==> src/rtl/dmem_arb_pkg.sv <==
// dmem_arb_pkg
//   Shared types and defaults for the data-memory arbiter slice.
//   - arb_state_t : sequencer states IDLE / XFER / ACK
//   - owner_t     : which port owns the current transfer
//   - *_DEF       : default ADDR_W / DATA_W / MAX_WAIT values
//   - sat_inc16   : 16-bit increment that sticks at 16'hFFFF
package dmem_arb_pkg;

    localparam int ADDR_W_DEF   = 8;
    localparam int DATA_W_DEF   = 8;
    localparam int MAX_WAIT_DEF = 4;

    typedef enum logic [1:0] {
        IDLE = 2'd0,
        XFER = 2'd1,
        ACK  = 2'd2
    } arb_state_t;

    typedef enum logic {
        OWN_CPU  = 1'b0,
        OWN_HOST = 1'b1
    } owner_t;

    function automatic logic [15:0] sat_inc16(input logic [15:0] v);
        return (v == 16'hFFFF) ? v : v + 16'd1;
    endfunction

endpackage

==> src/rtl/dmem_arb_stats.sv <==
// dmem_arb_stats
//   Three saturating 16-bit event counters for the arbiter.
//   Ports:
//     clk, reset          : clock, asynchronous active-low reset
//     cpu_grant           : strobe, CPU granted a transfer this cycle
//     host_grant          : strobe, host granted a transfer this cycle
//     host_stall          : strobe, host was requesting but the CPU won
//     cpu_grants          : count of cpu_grant strobes
//     host_grants         : count of host_grant strobes
//     host_stall_cycles   : count of host_stall strobes
module dmem_arb_stats
    import dmem_arb_pkg::*;
(
    input  logic        clk,
    input  logic        reset,
    input  logic        cpu_grant,
    input  logic        host_grant,
    input  logic        host_stall,
    output logic [15:0] cpu_grants,
    output logic [15:0] host_grants,
    output logic [15:0] host_stall_cycles
);

    always_ff @(posedge clk or negedge reset) begin
        if (!reset) begin
            cpu_grants        <= 16'd0;
            host_grants       <= 16'd0;
            host_stall_cycles <= 16'd0;
        end else begin
            if (cpu_grant)  cpu_grants        <= sat_inc16(cpu_grants);
            if (host_grant) host_grants       <= sat_inc16(host_grants);
            if (host_stall) host_stall_cycles <= sat_inc16(host_stall_cycles);
        end
    end

endmodule

==> src/rtl/dmem_arbiter.sv <==
// dmem_arbiter
//   Two-port arbiter/sequencer for the shared data memory. CPU load/store
//   port and host (preload/readback) port are serialised through a
//   three-state FSM (IDLE -> XFER -> ACK) with one registered hold slot.
//   A starvation counter forces the host ahead after MAX_WAIT consecutive
//   CPU grants taken while the host was waiting.
//
//   Handshake: a requester raises *_req with stable we/addr/wdata and holds
//   them until it sees *_ack = 1 for one cycle; it drops req on the edge
//   where it samples the ack. Requests are only sampled in IDLE, so one
//   port gets at most one transfer per 3 cycles.
//
//   Ports:
//     clk, reset                : clock, asynchronous active-low reset
//     cpu_* / host_*            : req, we, addr, wdata in; ack, rdata out
//     mem_addr/mem_we/mem_wdata : memory drive, nonzero only in XFER
//     mem_rdata                 : combinational read data from memory
//     dbg_state                 : current FSM state (arb_state_t encoding)
//   Optional (macro DMEM_ARBITER_STATS_EN):
//     cpu_grants, host_grants, host_stall_cycles : saturating counters
module dmem_arbiter
    import dmem_arb_pkg::*;
#(
    parameter int ADDR_W   = ADDR_W_DEF,
    parameter int DATA_W   = DATA_W_DEF,
    parameter int MAX_WAIT = MAX_WAIT_DEF
) (
    input  logic              clk,
    input  logic              reset,
    input  logic              cpu_req,
    input  logic              cpu_we,
    input  logic [ADDR_W-1:0] cpu_addr,
    input  logic [DATA_W-1:0] cpu_wdata,
    output logic              cpu_ack,
    output logic [DATA_W-1:0] cpu_rdata,
    input  logic              host_req,
    input  logic              host_we,
    input  logic [ADDR_W-1:0] host_addr,
    input  logic [DATA_W-1:0] host_wdata,
    output logic              host_ack,
    output logic [DATA_W-1:0] host_rdata,
    output logic [ADDR_W-1:0] mem_addr,
    output logic              mem_we,
    output logic [DATA_W-1:0] mem_wdata,
    input  logic [DATA_W-1:0] mem_rdata,
    output logic [1:0]        dbg_state
`ifdef DMEM_ARBITER_STATS_EN
   ,output logic [15:0]       cpu_grants,
    output logic [15:0]       host_grants,
    output logic [15:0]       host_stall_cycles
`endif
);

    localparam int              WCW      = $clog2(MAX_WAIT + 1);
    localparam logic [WCW-1:0]  WAIT_MAX = WCW'(MAX_WAIT);

    arb_state_t        state_q, state_d;
    owner_t            owner_q;
    logic              hold_we_q;
    logic [ADDR_W-1:0] hold_addr_q;
    logic [DATA_W-1:0] hold_wdata_q;
    logic [WCW-1:0]    wait_q;

    logic in_idle;
    logic host_win;
    logic grant_host;
    logic grant_cpu;

    assign in_idle    = (state_q == IDLE);
    assign host_win   = host_req && (!cpu_req || (wait_q == WAIT_MAX));
    assign grant_host = in_idle && host_win;
    assign grant_cpu  = in_idle && cpu_req && !host_win;
    assign dbg_state  = state_q;

    // ---------------- FSM: state register ----------------
    always_ff @(posedge clk or negedge reset) begin
        if (!reset) state_q <= IDLE;
        else        state_q <= state_d;
    end

    // ---------------- FSM: next state ----------------
    always_comb begin
        state_d = state_q;
        case (state_q)
            IDLE:    if (cpu_req || host_req) state_d = XFER;
            XFER:    state_d = ACK;
            ACK:     state_d = IDLE;
            default: state_d = IDLE;
        endcase
    end

    // ---------------- FSM: outputs ----------------
    // Memory strobes decode from the registered state only, so reset
    // (which clears state asynchronously) pulls mem_we low at once and
    // an in-flight write never reaches the memory's commit edge.
    always_comb begin
        mem_we    = 1'b0;
        mem_addr  = '0;
        mem_wdata = '0;
        cpu_ack   = 1'b0;
        host_ack  = 1'b0;
        if (state_q == XFER) begin
            mem_we    = hold_we_q;
            mem_addr  = hold_addr_q;
            mem_wdata = hold_wdata_q;
        end
        if (state_q == ACK) begin
            cpu_ack  = (owner_q == OWN_CPU);
            host_ack = (owner_q == OWN_HOST);
        end
    end

    // ---------------- hold slot and owner ----------------
    always_ff @(posedge clk or negedge reset) begin
        if (!reset) begin
            owner_q      <= OWN_CPU;
            hold_we_q    <= 1'b0;
            hold_addr_q  <= '0;
            hold_wdata_q <= '0;
        end else if (grant_host) begin
            owner_q      <= OWN_HOST;
            hold_we_q    <= host_we;
            hold_addr_q  <= host_addr;
            hold_wdata_q <= host_wdata;
        end else if (grant_cpu) begin
            owner_q      <= OWN_CPU;
            hold_we_q    <= cpu_we;
            hold_addr_q  <= cpu_addr;
            hold_wdata_q <= cpu_wdata;
        end
    end

    // ---------------- starvation counter ----------------
    // Counts CPU grants taken while the host is waiting; the host wins
    // outright once it reaches MAX_WAIT. Any IDLE cycle without a host
    // request restarts the count.
    always_ff @(posedge clk or negedge reset) begin
        if (!reset) begin
            wait_q <= '0;
        end else if (in_idle) begin
            if (!host_req || grant_host)
                wait_q <= '0;
            else if (grant_cpu && (wait_q != WAIT_MAX))
                wait_q <= wait_q + 1'b1;
        end
    end

    // ---------------- read data capture ----------------
    // Each port keeps its last read value until its next read completes.
    always_ff @(posedge clk or negedge reset) begin
        if (!reset) begin
            cpu_rdata  <= '0;
            host_rdata <= '0;
        end else if ((state_q == XFER) && !hold_we_q) begin
            if (owner_q == OWN_HOST) host_rdata <= mem_rdata;
            else                     cpu_rdata  <= mem_rdata;
        end
    end

`ifdef DMEM_ARBITER_STATS_EN
    dmem_arb_stats u_stats (
        .clk               (clk),
        .reset             (reset),
        .cpu_grant         (grant_cpu),
        .host_grant        (grant_host),
        .host_stall        (grant_cpu && host_req),
        .cpu_grants        (cpu_grants),
        .host_grants       (host_grants),
        .host_stall_cycles (host_stall_cycles)
    );
`endif

endmodule

==> config.mk <==
export PLATFORM = asap7
export DESIGN_NAME = dmem_arbiter
export DESIGN_NICKNAME = d
export VERILOG_FILES = /design/src/rtl/dmem_arb_pkg.sv /design/src/rtl/dmem_arb_stats.sv /design/src/rtl/dmem_arbiter.sv
export SDC_FILE = /design/constraint.sdc
export NUM_CORES = 1
export LEC_CHECK = 0
export ABC_AREA = 1
export BUFFER_PORTS_ARGS = -buffer_cell BUFx2_ASAP7_75t_R
export CORE_MARGIN = 0.5
export CORE_UTILIZATION = 56
export CORNER = WC
export CTS_CLUSTER_SIZE = 24
export DETAILED_ROUTE_END_ITERATION = 12
export PLACE_DENSITY_LB_ADDON = 0.12
export RECOVER_POWER = 25
export SKIP_CTS_REPAIR_TIMING = 1
export SYNTH_ARGS = -nofsm -noshare
export SYNTH_HDL_FRONTEND = slang
export SYNTH_HIERARCHICAL = 1
export SYNTH_MINIMUM_KEEP_SIZE = 0
export SYNTH_SLANG_ARGS = --single-unit
==> constraint.sdc <==
# times in ps, capacitances in fF
create_clock -name clk -period 990 [get_ports clk]
set_input_delay 49.5 -clock clk [delete_from_list [all_inputs] [get_ports clk]]
set_output_delay 49.5 -clock clk [all_outputs]
set_load 3 [all_outputs]
==> asap7_excerpts/config.mk <==
# Excerpt of asap7/config.mk
# The design's config.mk overrides what is set with ?=.
export DONT_USE_CELLS          = *x1p*_ASAP7* *xp*_ASAP7*
export DONT_USE_CELLS          += SDF* ICG*
export MIN_ROUTING_LAYER       ?= M2
export MIN_CLK_ROUTING_LAYER   ?= M4
export MAX_ROUTING_LAYER       ?= M7
==> asap7_excerpts/tech.lef <==
# Excerpt of asap7/lef/asap7_tech_1x_201209.lef
LAYER M2
  TYPE ROUTING ;
  DIRECTION HORIZONTAL ;
  WIDTH 0.018 ;
  PITCH 0.045 0.036 ;
END M2
LAYER M3
  TYPE ROUTING ;
  DIRECTION VERTICAL ;
  PITCH 0.036 ;
  WIDTH 0.018 ;
END M3
LAYER M4
  TYPE ROUTING ;
  DIRECTION HORIZONTAL ;
  PITCH 0.048 ;
  WIDTH 0.024 ;
END M4
LAYER M5
  TYPE ROUTING ;
  DIRECTION VERTICAL ;
  PITCH 0.048 ;
  WIDTH 0.024 ;
END M5
LAYER M6
  TYPE ROUTING ;
  DIRECTION HORIZONTAL ;
  PITCH 0.064 ;
  WIDTH 0.032 ;
END M6
LAYER M7
  TYPE ROUTING ;
  DIRECTION VERTICAL ;
  PITCH 0.064 ;
  WIDTH 0.032 ;
  TYPE ROUTING ;
  DIRECTION VERTICAL ;
END M7
# Excerpt of asap7/lef/asap7sc7p5t_28_R_1x_220121a.lef
SITE asap7sc7p5t
  CLASS CORE ;
  SIZE 0.054 BY 0.270 ;
END asap7sc7p5t
==> asap7_excerpts/setRC.tcl <==
# Excerpt of asap7/setRC.tcl
# kohm/um and fF/um, for estimates until the routed wires are extracted.
set_layer_rc -layer M2 -resistance 4.62311E-02 -capacitance 1.84542E-01
set_layer_rc -layer M3 -resistance 3.63251E-02 -capacitance 1.53955E-01
set_layer_rc -layer M4 -resistance 2.03083E-02 -capacitance 1.89434E-01
set_layer_rc -layer M5 -resistance 1.93005E-02 -capacitance 1.71593E-01
set_layer_rc -layer M6 -resistance 1.18619E-02 -capacitance 1.76146E-01
set_layer_rc -layer M7 -resistance 1.25311E-02 -capacitance 1.47030E-01
set_wire_rc -signal -resistance 3.23151E-02 -capacitance 1.73323E-01
set_wire_rc -clock -resistance 5.13971E-02 -capacitance 1.44549E-01
==> asap7_excerpts/cells.lib <==
/* Excerpt of the cell library that the flow read, with its values unchanged. It holds, for a
   selection of cell families, the type with the most instances after synthesis of the first run. It
   also covers part of the worst setup path after synthesis of the first run. Delay tables are given
   for some arcs of that path, cut to the rows and columns near its slews and loads. All files have
   the units and conditions of the first. Other cells, attributes and tables are omitted. */
/* asap7/lib/NLDM/asap7sc7p5t_AO_RVT_SS_nldm_211120.lib.gz */
library (asap7sc7p5t_AO_RVT_SS_nldm_211120) {
  delay_model : table_lookup;
  capacitive_load_unit (1,ff);
  leakage_power_unit : "1pW";
  time_unit : "1ps";
  voltage_unit : "1V";
  nom_temperature : 100;
  nom_voltage : 0.63;
  operating_conditions (PVT_0P63V_100C) {
    process : 1;
    temperature : 100;
    voltage : 0.63;
  }
  cell (AOI21x1_ASAP7_75t_R) {
    area : 0.11664;
    leakage_power () {
      value : 1808.77;
    }
    pin (Y) {
      direction : output;
      function : "(!A1 * !B) + (!A2 * !B)";
      max_capacitance : 23.04;
    }
    pin (A1) {
      direction : input;
      capacitance : 1.02945;
      rise_capacitance : 1.02081;
      fall_capacitance : 1.02945;
    }
    pin (A2) {
      direction : input;
      capacitance : 0.885352;
      rise_capacitance : 0.885352;
      fall_capacitance : 0.883103;
    }
    pin (B) {
      direction : input;
      capacitance : 1.06635;
      rise_capacitance : 1.06635;
      fall_capacitance : 1.06424;
    }
  }
}
/* asap7/lib/NLDM/asap7sc7p5t_INVBUF_RVT_SS_nldm_220122.lib.gz */
library (asap7sc7p5t_INVBUF_RVT_SS_nldm_211120) {
  lu_table_template (delay_template_7x7_x1) {
    variable_1 : input_net_transition;
    variable_2 : total_output_net_capacitance;
  }
  cell (BUFx6f_ASAP7_75t_R) {
    area : 0.1458;
    pin (Y) {
      direction : output;
      function : "A";
      max_capacitance : 184.32;
      timing () {
        related_pin : "A";
        timing_sense : positive_unate;
        timing_type : combinational;
        cell_fall (delay_template_7x7_x1) {
          index_1 ("20, 40");
          index_2 ("5.76, 11.52");
          values ( \
            "32.1925, 37.8381", \
            "39.0962, 44.7122" \
          );
        }
      }
    }
    pin (A) {
      direction : input;
      capacitance : 1.11924;
      rise_capacitance : 1.11924;
      fall_capacitance : 1.11802;
    }
  }
  cell (INVx1_ASAP7_75t_R) {
    area : 0.04374;
    leakage_power () {
      value : 707.158;
    }
    pin (Y) {
      direction : output;
      function : "!A";
      max_capacitance : 46.08;
    }
    pin (A) {
      direction : input;
      capacitance : 0.578766;
      rise_capacitance : 0.578766;
      fall_capacitance : 0.578112;
    }
  }
  cell (INVx5_ASAP7_75t_R) {
    area : 0.10206;
    pin (Y) {
      direction : output;
      function : "!A";
      max_capacitance : 184.32;
      timing () {
        related_pin : "A";
        timing_sense : negative_unate;
        timing_type : combinational;
        cell_rise (delay_template_7x7_x1) {
          index_1 ("80, 160");
          index_2 ("2.88, 5.76");
          values ( \
            "23.2695, 31.507", \
            "30.2474, 41.8198" \
          );
        }
      }
    }
    pin (A) {
      direction : input;
      capacitance : 2.69779;
      rise_capacitance : 2.69779;
      fall_capacitance : 2.69494;
    }
  }
}
/* asap7/lib/NLDM/asap7sc7p5t_OA_RVT_SS_nldm_211120.lib.gz */
library (asap7sc7p5t_OA_RVT_SS_nldm_211120) {
  lu_table_template (delay_template_7x7_x1) {
    variable_1 : input_net_transition;
    variable_2 : total_output_net_capacitance;
  }
  cell (OAI21x1_ASAP7_75t_R) {
    area : 0.11664;
    pin (Y) {
      direction : output;
      function : "(!A1 * !A2) + (!B)";
      max_capacitance : 46.08;
      timing () {
        related_pin : "A2";
        timing_sense : negative_unate;
        timing_type : combinational;
        cell_rise (delay_template_7x7_x1) {
          index_1 ("10, 20");
          index_2 ("0.72, 1.44, 2.88");
          values ( \
            "16.3733, 20.9956, 30.1969", \
            "18.913, 23.5581, 32.7193" \
          );
        }
      }
    }
    pin (A1) {
      direction : input;
      capacitance : 1.02824;
      rise_capacitance : 1.02824;
      fall_capacitance : 1.01848;
    }
    pin (A2) {
      direction : input;
      capacitance : 0.874367;
      rise_capacitance : 0.874367;
      fall_capacitance : 0.872499;
    }
    pin (B) {
      direction : input;
      capacitance : 1.16756;
      rise_capacitance : 1.16664;
      fall_capacitance : 1.16756;
    }
  }
}
/* asap7/lib/NLDM/asap7sc7p5t_SEQ_RVT_SS_nldm_220123.lib */
library (asap7sc7p5t_SEQ_RVT_SS_nldm_220123) {
  lu_table_template (delay_template_7x7) {
    variable_1 : input_net_transition;
    variable_2 : total_output_net_capacitance;
  }
  cell (DFFASRHQNx1_ASAP7_75t_R) {
    area : 0.37908;
    leakage_power () {
      value : 4004.39;
    }
    pin (QN) {
      direction : output;
      function : "IQN";
      max_capacitance : 46.08;
      timing () {
        related_pin : "CLK";
        timing_sense : non_unate;
        timing_type : rising_edge;
        cell_fall (delay_template_7x7) {
          index_1 ("5, 10, 20");
          index_2 ("2.88, 5.76");
          values ( \
            "103.894, 124.444", \
            "105.75, 126.286", \
            "109.433, 129.978" \
          );
        }
      }
    }
    pin (CLK) {
      direction : input;
      capacitance : 0.433982;
      rise_capacitance : 0.433982;
      fall_capacitance : 0.433396;
    }
    pin (D) {
      direction : input;
      capacitance : 0.527811;
      rise_capacitance : 0.527811;
      fall_capacitance : 0.521693;
    }
    pin (RESETN) {
      direction : input;
      capacitance : 0.704025;
      rise_capacitance : 0.704025;
      fall_capacitance : 0.701066;
    }
    pin (SETN) {
      direction : input;
      capacitance : 1.02641;
      rise_capacitance : 1.02641;
      fall_capacitance : 1.0259;
    }
    ff (IQN,IQNN) {
      clear : "!SETN";
      clocked_on : "CLK";
      next_state : "!D";
      preset : "!RESETN";
    }
  }
}
/* asap7/lib/NLDM/asap7sc7p5t_SIMPLE_RVT_SS_nldm_211120.lib.gz */
library (asap7sc7p5t_SIMPLE_RVT_SS_nldm_211120) {
  lu_table_template (delay_template_7x7_x1) {
    variable_1 : input_net_transition;
    variable_2 : total_output_net_capacitance;
  }
  cell (NAND2x2_ASAP7_75t_R) {
    area : 0.1458;
    pin (Y) {
      direction : output;
      function : "(!A) + (!B)";
      max_capacitance : 92.16;
      timing () {
        related_pin : "B";
        timing_sense : negative_unate;
        timing_type : combinational;
        cell_fall (delay_template_7x7_x1) {
          index_1 ("10, 20, 40, 80");
          index_2 ("1.44, 2.88");
          values ( \
            "10.9259, 14.2181", \
            "13.8464, 17.4987", \
            "17.7914, 22.8616", \
            "22.7876, 29.7979" \
          );
        }
      }
    }
    pin (A) {
      direction : input;
      capacitance : 1.79122;
      rise_capacitance : 1.79122;
      fall_capacitance : 1.73033;
    }
    pin (B) {
      direction : input;
      capacitance : 1.91095;
      rise_capacitance : 1.91095;
      fall_capacitance : 1.90864;
    }
  }
  cell (OR3x1_ASAP7_75t_R) {
    area : 0.08748;
    pin (Y) {
      direction : output;
      function : "(A) + (B) + (C)";
      max_capacitance : 46.08;
      timing () {
        related_pin : "A";
        timing_sense : positive_unate;
        timing_type : combinational;
        cell_fall (delay_template_7x7_x1) {
          index_1 ("10, 20");
          index_2 ("0.72, 1.44");
          values ( \
            "41.0128, 46.5391", \
            "43.2267, 48.7517" \
          );
        }
      }
    }
    pin (A) {
      direction : input;
      capacitance : 0.549179;
      rise_capacitance : 0.549179;
      fall_capacitance : 0.548439;
    }
    pin (B) {
      direction : input;
      capacitance : 0.510903;
      rise_capacitance : 0.504309;
      fall_capacitance : 0.510903;
    }
    pin (C) {
      direction : input;
      capacitance : 0.511424;
      rise_capacitance : 0.50249;
      fall_capacitance : 0.511424;
    }
  }
}
# Word-level counts from Yosys, hierarchy flattened
# Cells that the tools add are included.
# op_classes
add_sub_neg	1
eq_ne	5
n_mux	17
n_bitwise	1
reduce_logical	19
# ops
operator	count
$mux 8	6
$mux 1	7
$logic_and 1x1->1	6
$mux 3	2
$reduce_and 2->1	3
$logic_not 1->1	4
$pmux 2 s2	1
$reduce_bool 2->1	2
$add 3x1->3 const B	1
$eq 3x3->1 const B	1
$logic_or 1x1->1	3
$ne 3x3->1 const B	1
$eq 2x1->1 const B	1
$eq 2x2->1 const B	1
$logic_not 2->1	1
$mux 2	1
$ne 2x1->1 const B	1
$not 1->1	1
# word_totals
reg_bits	39
input_bits	46
out_inout_bits	37
wordCells	51

# Longest topological paths before layout
# Gate-level depths: netlist of the first run.
# depth
word_depth	8
depth_mapped	8
ltp_nobuf	5

# Least setup slack after synthesis of the first run
# No wires, ideal clock.
# synth_timing
path_kind	register to register
from	register state_q[0], in the netlist dbg_state[0]
to	register cpu_rdata[0]
setup_ps	36.7
arrival_time_ps	331.7
required_time_ps	953.3
setup_slack_ps	621.6
path_stages_with_launch	8
n_path_buf	3
synth_period_minus_slack_ps	368.4
path_cell_list	DFFASRHQNx1 > INVx5 > NAND2x2 > BUFx12f > OR3x1 > BUFx6f > BUFx12f > OAI21x1
# synth_between
elab_chain_cells	3
# synth_rtl
item	line_no	text
start: declaration	dmem_arbiter.sv:57	arb_state_t state_q, state_d;
start signal: assignment	dmem_arbiter.sv:78	else state_q <= state_d;
$eq 2x1->1	dmem_arbiter.sv:154	end else if ((state_q == XFER) && !hold_we_q) begin
$logic_and 1x1->1	dmem_arbiter.sv:154	
$reduce_and 2->1 (no source line)	n/a	
end signal: assignment	dmem_arbiter.sv:156	else cpu_rdata <= mem_rdata;
end: declaration	dmem_arbiter.sv:35	output logic [DATA_W-1:0] cpu_rdata,
# Every way passes these cells.
# A chain may end at the register's enable or synchronous reset.

# Worst setup path in the final report of the first run
# layout_timing
from	register state_q[0], in the netlist dbg_state[0]
to	register hold_wdata_q[3]
# layout_between
elab_chain_cells	4
word_cells_on_any_way	6
classes_between	mux: 1; reduce/logical: 5
# layout_rtl
item	line_no	text
$logic_not 2->1 *	dmem_arbiter.sv:69	assign in_idle = (state_q == IDLE);
$logic_and 1x1->1 (2 in series)	dmem_arbiter.sv:72	assign grant_cpu = in_idle && cpu_req && !host_win;
$reduce_bool 2->1 (no source line)	n/a	
end signal: assignment	dmem_arbiter.sv:124	hold_wdata_q <= host_wdata;
end signal: assignment	dmem_arbiter.sv:129	hold_wdata_q <= cpu_wdata;
end: declaration	dmem_arbiter.sv:61	logic [DATA_W-1:0] hold_wdata_q;
# Every way passes the cells marked *; elsewhere a longest branch is shown, timed or not.

# Use of the excerpt's cells after synthesis of the first run
# synth_cells_by_type
cell	count	area_um2
DFFASRHQNx1	39	14.784
AOI21x1	36	4.199
INVx1	33	1.443
OAI21x1	20	2.333
BUFx6f	4	0.583
NAND2x2	4	0.583
OR3x1	2	0.175
INVx5	1	0.102
types not in the excerpt (14)	89	9.492
total	228	33.694

# Cell delays on the worst setup path before layout of the first run
# No wires, ideal clock.
# synth_launch
path_kind	register to register
launch_clock_arrival_ps	0.0
# synth_arcs
cell	pins	edge_in_out	input_transition_ps	load_fF	cell_delay_ps	t_out_ps
DFFASRHQNx1	CLK->QN	rise->fall	0.0	5.18	118.4	118.4
INVx5	A->Y	fall->rise	81.6	4.91	29.3	147.7
NAND2x2	B->Y	rise->fall	35.9	2.72	21.2	168.9
BUFx12f	A->Y	fall->fall	26.6	8.69	33.1	202.1
OR3x1	A->Y	fall->fall	15.6	1.12	45.3	247.4
BUFx6f	A->Y	fall->fall	22.9	7.72	35.1	282.5
BUFx12f	A->Y	fall->fall	20.3	10.80	32.2	314.7
OAI21x1	A2->Y	fall->rise	17.3	0.53	17.0	331.7
# synth_path_end
arrival_time_ps	331.7
required_time_ps	953.3
setup_slack_ps	621.6

==> results of run 1 <==
power breakdown:
group,switching [mW],internal [mW]
clock,0.0122,0.00856
sequential,0.0110,0.0637
combinational,0.0794,0.0598
registers in the layout, indices dropped and copies added (netlist names):
| signal | flops |
|---|---|
| cpu_rdata | 8 |
| dbg_state | 2 |
| hold_addr_q | 8 |
| hold_wdata_q | 8 |
| hold_we_q | 1 |
| host_rdata | 8 |
| owner_q | 1 |
| wait_q | 3 |
path summary, 6_finish.rpt:
kind	start	to	depth (start not counted)
max	dbg_state[0]$_DFFE_PN0P_	hold_wdata_q[3]$_DFFE_PN0P_	6
min	host_req	wait_q[1]$_DFFE_PN0P_	3
max reg2reg	dbg_state[0]$_DFFE_PN0P_	hold_wdata_q[3]$_DFFE_PN0P_	6
min reg2reg	owner_q$_DFFE_PN0P_	owner_q$_DFFE_PN0P_	1
max in group asynchronous	reset	host_rdata[0]$_DFFE_PN0P_	4
min in group asynchronous	reset	hold_wdata_q[6]$_DFFE_PN0P_	4
cell usage in the layout, fill, tap and decap left out:
master       netlist  layout
BUFx10             0       1
OR3x1              2       2
NAND3x1           17      17
AND2x4             1       1
AO21x1             1       1
AOI22x1            1       1
XNOR2x2            1       1
TIEHIx1            1      39
OAI21x1           20      20
BUFx2              4     138
NOR2x1            19      19
AND3x1             3       3
INVx5              1       1
NAND2x2            4       4
NAND2x1           18      18
INVx4              0       1
INVx1             33      33
AOI21x1           36      36
DFFASRHQNx1       39      39
AND2x2            17      17
metal layers:
metal  share of wire [%]  vias to the layer above  track usage [%]  routed length, um
M6                     0                        0                0                  0
M4                   8.0                       57             3.44                 51
M3                    51                      149             18.8                326
M5                   5.8                        0             3.87                 37
M1                     -                     1002                -                  -
M7                     0                        -                0                  0
M2                    35                     1354             22.5                226
logic make-up (layout without fill, tap and decap cells):
kind of cell / Yosys count / after routing / synth area share [%]
DFF: 39 / 39 / 43.9
xor gates and xnor gates: 1 / 1 / 0.476
AOI/OAI and AO/OA: 58 / 58 / 20.1
buffers and inverters: 48 / 174 / 9.87
and+or+nand+nor: 81 / 81 / 25.6
other: 1 / 39 / 0.130
cell type report:
class                      count  area, um2
tie                           39       1.71
clock inverter                 1     0.0875
tap                           56       1.63
sequential                    39       14.8
multi-input combinational    140       15.5
fill                         272       12.4
inverter                      34       1.55
timing repair buffer         132       9.62
clock buffer                   7      0.642
per-stage QoR:
stage                     setup slack [ps]  cell area, um2  utilization [%]
after global routing                   456            45.6             78.6
final                                  474            45.6             78.6
after CTS                              499            42.3             72.9
after detailed placement               508            41.6             71.7
after global placement                 516            41.6             71.7
after floorplan                        622            35.4                -
worst min-delay path: cells and delay by family:
kind / cells / cell delay, ps
compound gates: 1 / 17
buf+inv: 1 / 29
simple gates: 1 / 26
==> impl_metrics.csv, run 1 <==
group,metric,value,unit
status,status,"complete, no violations",
timing,fin_hold_ws,7.86,ps
critical_path,crit_family,"simple AND/OR/NAND/NOR gates",
synthesis,avgSynthCellArea,0.148,um2
cts,cts_tree,"done",
route,wire_per_inst,1.43,um
global_routing,grt_pass1_wl,979,um
pwr,fin_total_pwr,235,uW
global_routing,grt_max_degree,38,
floorplan,die_h,8.76,um
critical_path,worstPathRequired,1042,ps
critical_path,critPathLaunchType,"register",
critical_path,path_max_fanout,19,
synthesis,synth_top_area_cell,"DFFASRHQNx1",
cells_and_area,nets,437,
synthesis,synth.cell_area,33.7,um2
timing,worst_pin_slew,256,ps
synthesis,async_flop_share,100,%
cells_and_area,diodes,0,
synthesis,synth_ff_type,"DFFASRHQNx1",
synthesis,ys_ff_latch,39,
timing,grt_setup_unrepaired,"no",
critical_path,critPathBufInv,2,
pwr,leakage,412,nW
job,maxCapViolCount,0,
route,drt_first_iter_violations,27,
global_routing,grt-ovfl-total,0,
floorplan,initial_utilization,58.1,%
placed_design,dp_hpwl,429,um
cells_and_area,area_delta_synth_final,35.2,%
global_routing,first_global_vias,2366,
floorplan,io_pins,83,
synthesis,yosys.area.top_type_share,43.9,%
placed_design,port_buffers,82,
worst_hold_path,hold_path_class,"input pin to register",
cts,root_buffer,"BUFx2",
timing,tns,0,ps
timing,slew_headroom,20.1,%
critical_path,critPathMaxStageDelay,139,ps
placed_design,gp_congestion,0.546,
pwr,peakVddDrop,1130,uV
cts,cts_buffers,5,
global_routing,grt_usage,9.84,%
synthesis,synthTopCellsByCount,"39 x DFFASRHQNx1, 36 x AOI21x1, 33 x INVx1",
cts,h-tree-depth,2,
timing,setup_viol,0,
floorplan,core_area,58.0,um2
floorplan,die_x,8.76,um
critical_path,path_class,"register to register",
synthesis,ys_seq_area_share,43.9,%
placed_design,place_inst,395,
timing,min_period,516,ps
cts,clk_pin_slew,58,ps
synthesis,yosysWarnings,32,
timing,clock_skew,8.14,ps
cells_and_area,finalNonFillerCells,448,
cts,insertion_delay,80,ps
critical_path,cp_data_arrival_time,568,ps
cts,cts_buffer_depth,2,
floorplan,rows,28,
synthesis,synth_area_leaders,"DFFASRHQNx1 44%, AOI21x1 12%, NAND3x1 8.1%",
synthesis,syn-instance-count,228,
timing,clock.fmax,1.94,GHz
critical_path,crit_path_cell_trace,"AND3x1, BUFx2, NAND2x2, AOI21x1, AOI21x1, BUFx2",
synthesis,yosysUniqueCellTypes,22,
cts,clock_sinks,39,
critical_path,crit_slowest_cell,"DFFASRHQNx1",
timing,slew_viol_final,0,
floorplan,dieArea,76.7,um2
synthesis,yosysMostFrequentCell,"DFFASRHQNx1",
route,ant_nets,0,
critical_path,end_kind,"register",
route,vias_per_cell,5.72,
route,num_vias,2562,
timing,hold_viol_final,0,
cells_and_area,layout-drive-gt1-share,41.8,%
route,dr.pass1.iters,4,
route,postRouteWirelength,641,um
route,drc,0,
pwr,power_density,5160,mW/mm2
critical_path,r2r_setup_slack,474,ps
timing,timing.final.crit_share,52.1,%
No activity file was read; power rests on OpenSTA's default activity.
==> inputs of run 2 (changes only) <==
--- a/config.mk
+++ b/config.mk
@@ -8,7 +8,7 @@
 export ABC_AREA = 1
 export BUFFER_PORTS_ARGS = -buffer_cell BUFx2_ASAP7_75t_R
 export CORE_MARGIN = 0.5
-export CORE_UTILIZATION = 56
+export CORE_UTILIZATION = 47
 export CORNER = WC
 export CTS_CLUSTER_SIZE = 24
 export DETAILED_ROUTE_END_ITERATION = 12
==> constraint.sdc (replaced) <==
# times in ps, capacitances in fF
create_clock -name clk -period 455 [get_ports clk]
set_input_delay 22.75 -clock clk [delete_from_list [all_inputs] [get_ports clk]]
set_output_delay 22.75 -clock clk [all_outputs]
set_load 3 [all_outputs]
==> run 2 against run 1 <==
  * Core utilization shrank 8.8 points
  * Non-clock buffer count grew 47
  * Wire length grew 3.6%
  * Cell area grew 8.0%
  * Sequential power grew 120%
  * Clock power grew 110%
  * Flip-flop and latch count is the same
  * Final cell count grew 12%
  * Sequential share of layout area shrank 2.4 points
==> impl_metrics.csv, run 2 (synthesized netlist as in run 1, its figures left out) <==
group,metric,value,unit
route,drc,0,
global_routing,first_global_vias,2320,
floorplan,die_x,9.47,um
pwr,fin_total_pwr,516,uW
cts,h-tree-depth,2,
cells_and_area,layout-drive-gt1-share,48.1,%
placed_design,gp_congestion,0.504,
critical_path,critPathLaunchType,"register",
critical_path,path_class,"register to primary output",
timing,min_period,420,ps
route,postRouteWirelength,664,um
global_routing,grt-ovfl-total,0,
placed_design,place_inst,405,
cells_and_area,multi_input_area,15.5,um2
cells_and_area,final_common_cell,"BUFx2",
cts,cts_buffers,5,
timing,timing.final.crit_share,92.4,%
timing,tns,0,ps
cells_and_area,fill_cells,395,
cells_and_area,fin_util,69.8,%
pwr,leakage,460,nW
cts,clock_sinks,39,
route,ant_nets,0,
critical_path,crit_path_cell_trace,"INVx5, NAND2x2, BUFx2, NOR2x1, BUFx2",
critical_path,cp_common_cell,"BUFx2",
placed_design,port_buffers,82,
cts,cts_tree,"done",
floorplan,io_pins,83,
job,maxCapViolCount,0,
global_routing,grt_usage,8.56,%
critical_path,r2r_setup_slack,53,ps
timing,fin_hold_ws,9.86,ps
cells_and_area,regArea,14.8,um2
cells_and_area,nets,484,
critical_path,crit_slowest_cell,"DFFASRHQNx1",
timing,setup_viol,0,
cells_and_area,area_delta_synth_final,46.1,%
critical_path,end_kind,"primary output",
critical_path,critPathMaxStageDelay,134,ps
floorplan,die_h,9.47,um
floorplan,dieArea,89.6,um2
timing,clock.fmax,2.38,GHz
pwr,power_density,10500,mW/mm2
critical_path,worstPathRequired,432,ps
timing,slew_viol_final,0,
cts,root_buffer,"BUFx2",
critical_path,critPathBufInv,3,
route,wire_per_inst,1.33,um
critical_path,crit_family,"flip-flops",
timing,worst_pin_slew,189,ps
timing,clock_skew,7.84,ps
critical_path,path_max_fanout,9,
cts,cts_buffer_depth,2,
timing,hold_viol_final,0,
global_routing,grt_pass1_wl,971,um
pwr,peakVddDrop,2890,uV
timing,grt_setup_unrepaired,"no",
cts,clk_pin_slew,54,ps
critical_path,cp_data_arrival_time,398,ps
status,status,"complete, no violations",
cts,insertion_delay,80,ps
route,dr.pass1.iters,3,
cells_and_area,finalNonFillerCells,501,
floorplan,initial_utilization,47.8,%
global_routing,grt_max_degree,30,
floorplan,core_area,70.5,um2
cells_and_area,diodes,0,
timing,slew_headroom,40.9,%
route,num_vias,2676,
worst_hold_path,hold_path_class,"input pin to register",
cells_and_area,final_cell_mix,"181 x BUFx2, 39 x DFFASRHQNx1, 39 x TIEHIx1",
floorplan,rows,31,
route,drt_first_iter_violations,16,
route,vias_per_cell,5.34,
placed_design,dp_hpwl,444,um
-- run 2: cell types whose count changed in the layout (fill, tap and decap cells not counted), sizes merged --
cell and change:
INV -1, BUF +48
-- run 2: metal layers --
metal / vias to the layer above / GRT usage, % / wire length, um / share of wire [%]
M4: 46 / 2.74 / 53 / 8.0
M2: 1398 / 18.3 / 229 / 34
M6: 0 / 0 / 0 / 0
M5: 0 / 2.65 / 25 / 3.8
M7: - / 0 / 0 / 0
M1: 1096 / - / - / -
M3: 136 / 18.0 / 355 / 53
-- run 2: path summary, 6_finish.rpt --
check | start | endpoint | cells past startpoint
setup reg to reg | dbg_state[0]$_DFFE_PN0P_ | hold_wdata_q[1]$_DFFE_PN0P_ | 5
max in group asynchronous | reset | cpu_rdata[3]$_DFFE_PN0P_ | 4
setup / recovery | dbg_state[0]$_DFFE_PN0P_ | mem_wdata[6] | 5
min in group asynchronous | reset | host_rdata[6]$_DFFE_PN0P_ | 4
hold reg to reg | owner_q$_DFFE_PN0P_ | owner_q$_DFFE_PN0P_ | 1
hold / removal | host_req | wait_q[1]$_DFFE_PN0P_ | 4
-- run 2: final cells by class --
| type | count | share of cell area [%] |
|---|---|---|
| clock buffer | 8 | 1.45 |
| inverter | 34 | 3.14 |
| multi-input combinational | 140 | 31.6 |
| sequential | 39 | 30.0 |
| tap | 62 | 3.67 |
| tie | 39 | 3.47 |
| timing repair buffer | 179 | 26.7 |
-- run 2: where the power goes --
group	switching, mW	internal (mW)	total (mW)
registers	0.0231	0.139	0.162
logic	0.175	0.134	0.310
clock network	0.0251	0.0193	0.0444
-- run 2: worst register-to-register path: cells and delay by family (launching register included) --
kind	cells	stage delay, ps
flops	1	134
buf+inv	2	108
simple gates	2	111
compound gates	1	22
-- run 2: metrics by stage --
| stage | setup slack (ps) | area (um2) |
|---|---|---|
| after floorplan | 86.6 | 35.4 |
| after global placement | 95.5 | 42.1 |
| after detailed placement | 89.3 | 42.1 |
| after CTS | 31.2 | 42.8 |
| after global routing | 16.2 | 49.2 |
| final | 34.7 | 49.2 |
==> inputs of run 3 (changes only) <==
--- a/config.mk
+++ b/config.mk
@@ -12,7 +12,8 @@
 export CORNER = WC
 export CTS_CLUSTER_SIZE = 24
 export DETAILED_ROUTE_END_ITERATION = 12
-export PLACE_DENSITY_LB_ADDON = 0.12
+export GPL_TIMING_DRIVEN = 0
+export PLACE_DENSITY = 0.78
 export RECOVER_POWER = 25
 export SKIP_CTS_REPAIR_TIMING = 1
 export SYNTH_ARGS = -nofsm -noshare
==> run 3 against run 2 <==
  * The run now ends with hold timing unresolved
  * Flip-flop and latch count unchanged
  * Core utilization is 1.1 points higher
  * Via count is 4.2% higher
  * Register-to-register slack got worse by 35 ps
  * Setup slack got worse by 17 ps
  * Global-route usage is 0.52 points higher
  * Clock power up 1%
  * Total power up 2.1%
  * Critical endpoint is now hold_addr_q[2]$_DFFE_PN0P_
==> impl_metrics.csv, run 3 (synthesized netlist as in run 1, its figures left out) <==
group,metric,value,unit
placed_design,place_ws,61.6,ps
timing,slew_viol_final,0,
timing,setup_viol,0,
critical_path,cp_common_cell,"BUFx2",
status,failed_checks,"hold timing",
placed_design,gp_congestion,0.514,
pwr,leakage,484,nW
critical_path,path_max_fanout,10,
cells_and_area,final_cell_mix,"177 x BUFx2, 39 x DFFASRHQNx1, 39 x TIEHIx1",
cts,cts_buffers,5,
critical_path,path_class,"register to register",
timing,timing.final.crit_share,96.1,%
floorplan,die_h,9.47,um
timing,fin_ws,17.9,ps
timing,grt_setup_unrepaired,"no",
global_routing,grt_max_degree,40,
global_routing,grt_pass1_wl,1020,um
global_routing,grt_usage,9.08,%
cts,clock_sinks,39,
critical_path,critPathLaunchType,"register",
route,dr.pass1.iters,2,
placed_design,dp_hpwl,478,um
floorplan,io_pins,83,
floorplan,rows,31,
global_routing,first_global_vias,2321,
route,postRouteWirelength,713,um
floorplan,core_area,70.5,um2
cells_and_area,finalInstanceArea,50.0,um2
worst_hold_path,worst_hold_startpoint,"host_wdata[0]",
cts,clk_pin_slew,54,ps
timing,slew_headroom,17.6,%
global_routing,grt-ovfl-total,0,
worst_hold_path,hold_path_class,"input pin to register",
critical_path,cp_data_arrival_time,490,ps
cts,cts_buffer_depth,2,
cells_and_area,diodes,0,
critical_path,crit_slowest_cell,"DFFASRHQNx1",
critical_path,crit_family,"buffers and inverters",
route,wire_per_inst,1.42,um
cts,cts_tree,"done",
cells_and_area,nets,485,
critical_path,reg2reg_from,"dbg_state[0]$_DFFE_PN0P_",
floorplan,dieArea,89.6,um2
critical_path,worstPathRequired,508,ps
placed_design,placed_cell_area,43.1,um2
critical_path,critPathBufInv,3,
cts,root_buffer,"BUFx2",
cells_and_area,layout-drive-gt1-share,48.2,%
critical_path,end_kind,"register",
timing,hold_viol_final,1,
route,vias_per_cell,5.56,
cells_and_area,area_delta_synth_final,48.3,%
pwr,power_density,10500,mW/mm2
route,drc,0,
floorplan,die_x,9.47,um
critical_path,startpoint,"dbg_state[0]$_DFFE_PN0P_",
floorplan,initial_utilization,47.8,%
job,maxCapViolCount,0,
critical_path,crit_path_cell_trace,"BUFx2, AND2x4, OAI21x1, BUFx2, AOI21x1, AOI21x1, BUFx2",
placed_design,port_buffers,82,
timing,clock_skew,9.31,ps
cells_and_area,final_common_cell,"BUFx2",
pwr,peakVddDrop,2960,uV
route,ant_nets,0,
route,num_vias,2789,
timing,clock.fmax,2.29,GHz
critical_path,critPathMaxStageDelay,133,ps
cts,insertion_delay,81,ps
cts,h-tree-depth,2,
route,drt_first_iter_violations,18,
timing,fin_hold_ws,-0.406,ps
status,status,"complete, but fails checks",
timing,min_period,437,ps
timing,worst_pin_slew,264,ps
-- run 3: changes by cell type in the layout (fill, tap and decap cells not counted) --
cell / previous run / this run
BUFx12f: 0 / 2
BUFx2: 181 / 177
BUFx4f: 0 / 1
BUFx3: 5 / 3
BUFx6f: 0 / 4
-- run 3: final cells by class --
type | count | area, um2
fill | 367 | 20.5
clock buffer | 8 | 0.714
inverter | 34 | 1.55
multi-input combinational | 140 | 15.5
tap | 62 | 1.81
timing repair buffer | 167 | 12.2
sequential | 39 | 14.8
tie | 39 | 1.71
buffer | 13 | 1.71
-- run 3: stage by stage --
stage                     total power, mW  setup TNS, ps  util, %  cells
after floorplan                     0.389              0        -    266
after global placement              0.454              0     61.2    410
after detailed placement            0.457              0     61.2    410
after CTS                           0.500          -62.8     62.2    418
after global routing                0.548              0     70.9    502
final                               0.527              0     70.9    502
-- run 3: power by group --
part | internal, mW | switching [mW]
registers | 0.139 | 0.0225
logic | 0.141 | 0.179
clock network | 0.0193 | 0.0257
-- run 3: final timing paths --
kind                                                to  slack, ps  cells past startpoint
setup / recovery            hold_addr_q[2]$_DFFE_PN0P_         18                      7
hold reg to reg                    owner_q$_DFFE_PN0P_         94                      1
setup reg to reg            hold_addr_q[2]$_DFFE_PN0P_         18                      7
hold / removal             hold_wdata_q[0]$_DFFE_PN0P_       -0.4                      4
min in group asynchronous    host_rdata[1]$_DFFE_PN0P_         11                      2
max in group asynchronous   hold_addr_q[5]$_DFFE_PN0P_        383                      2
-- run 3: worst register-to-register path: cells and delay by family, from the launching register on --
kind | cells | stage delay, ps
AOI/OAI and AO/OA | 3 | 82
buffers and inverters | 3 | 159
DFF | 1 | 133
and+or+nand+nor | 1 | 37
-- run 3: metal layers --
layer / routed length (um) / GRT usage [%] / vias to the layer above
M1: - / - / 1098
M2: 240 / 19.5 / 1486
M3: 377 / 18.6 / 172
M4: 79 / 3.94 / 33
M5: 16 / 2.36 / 0
M6: 0 / 0 / 0
M7: 0 / 0 / -
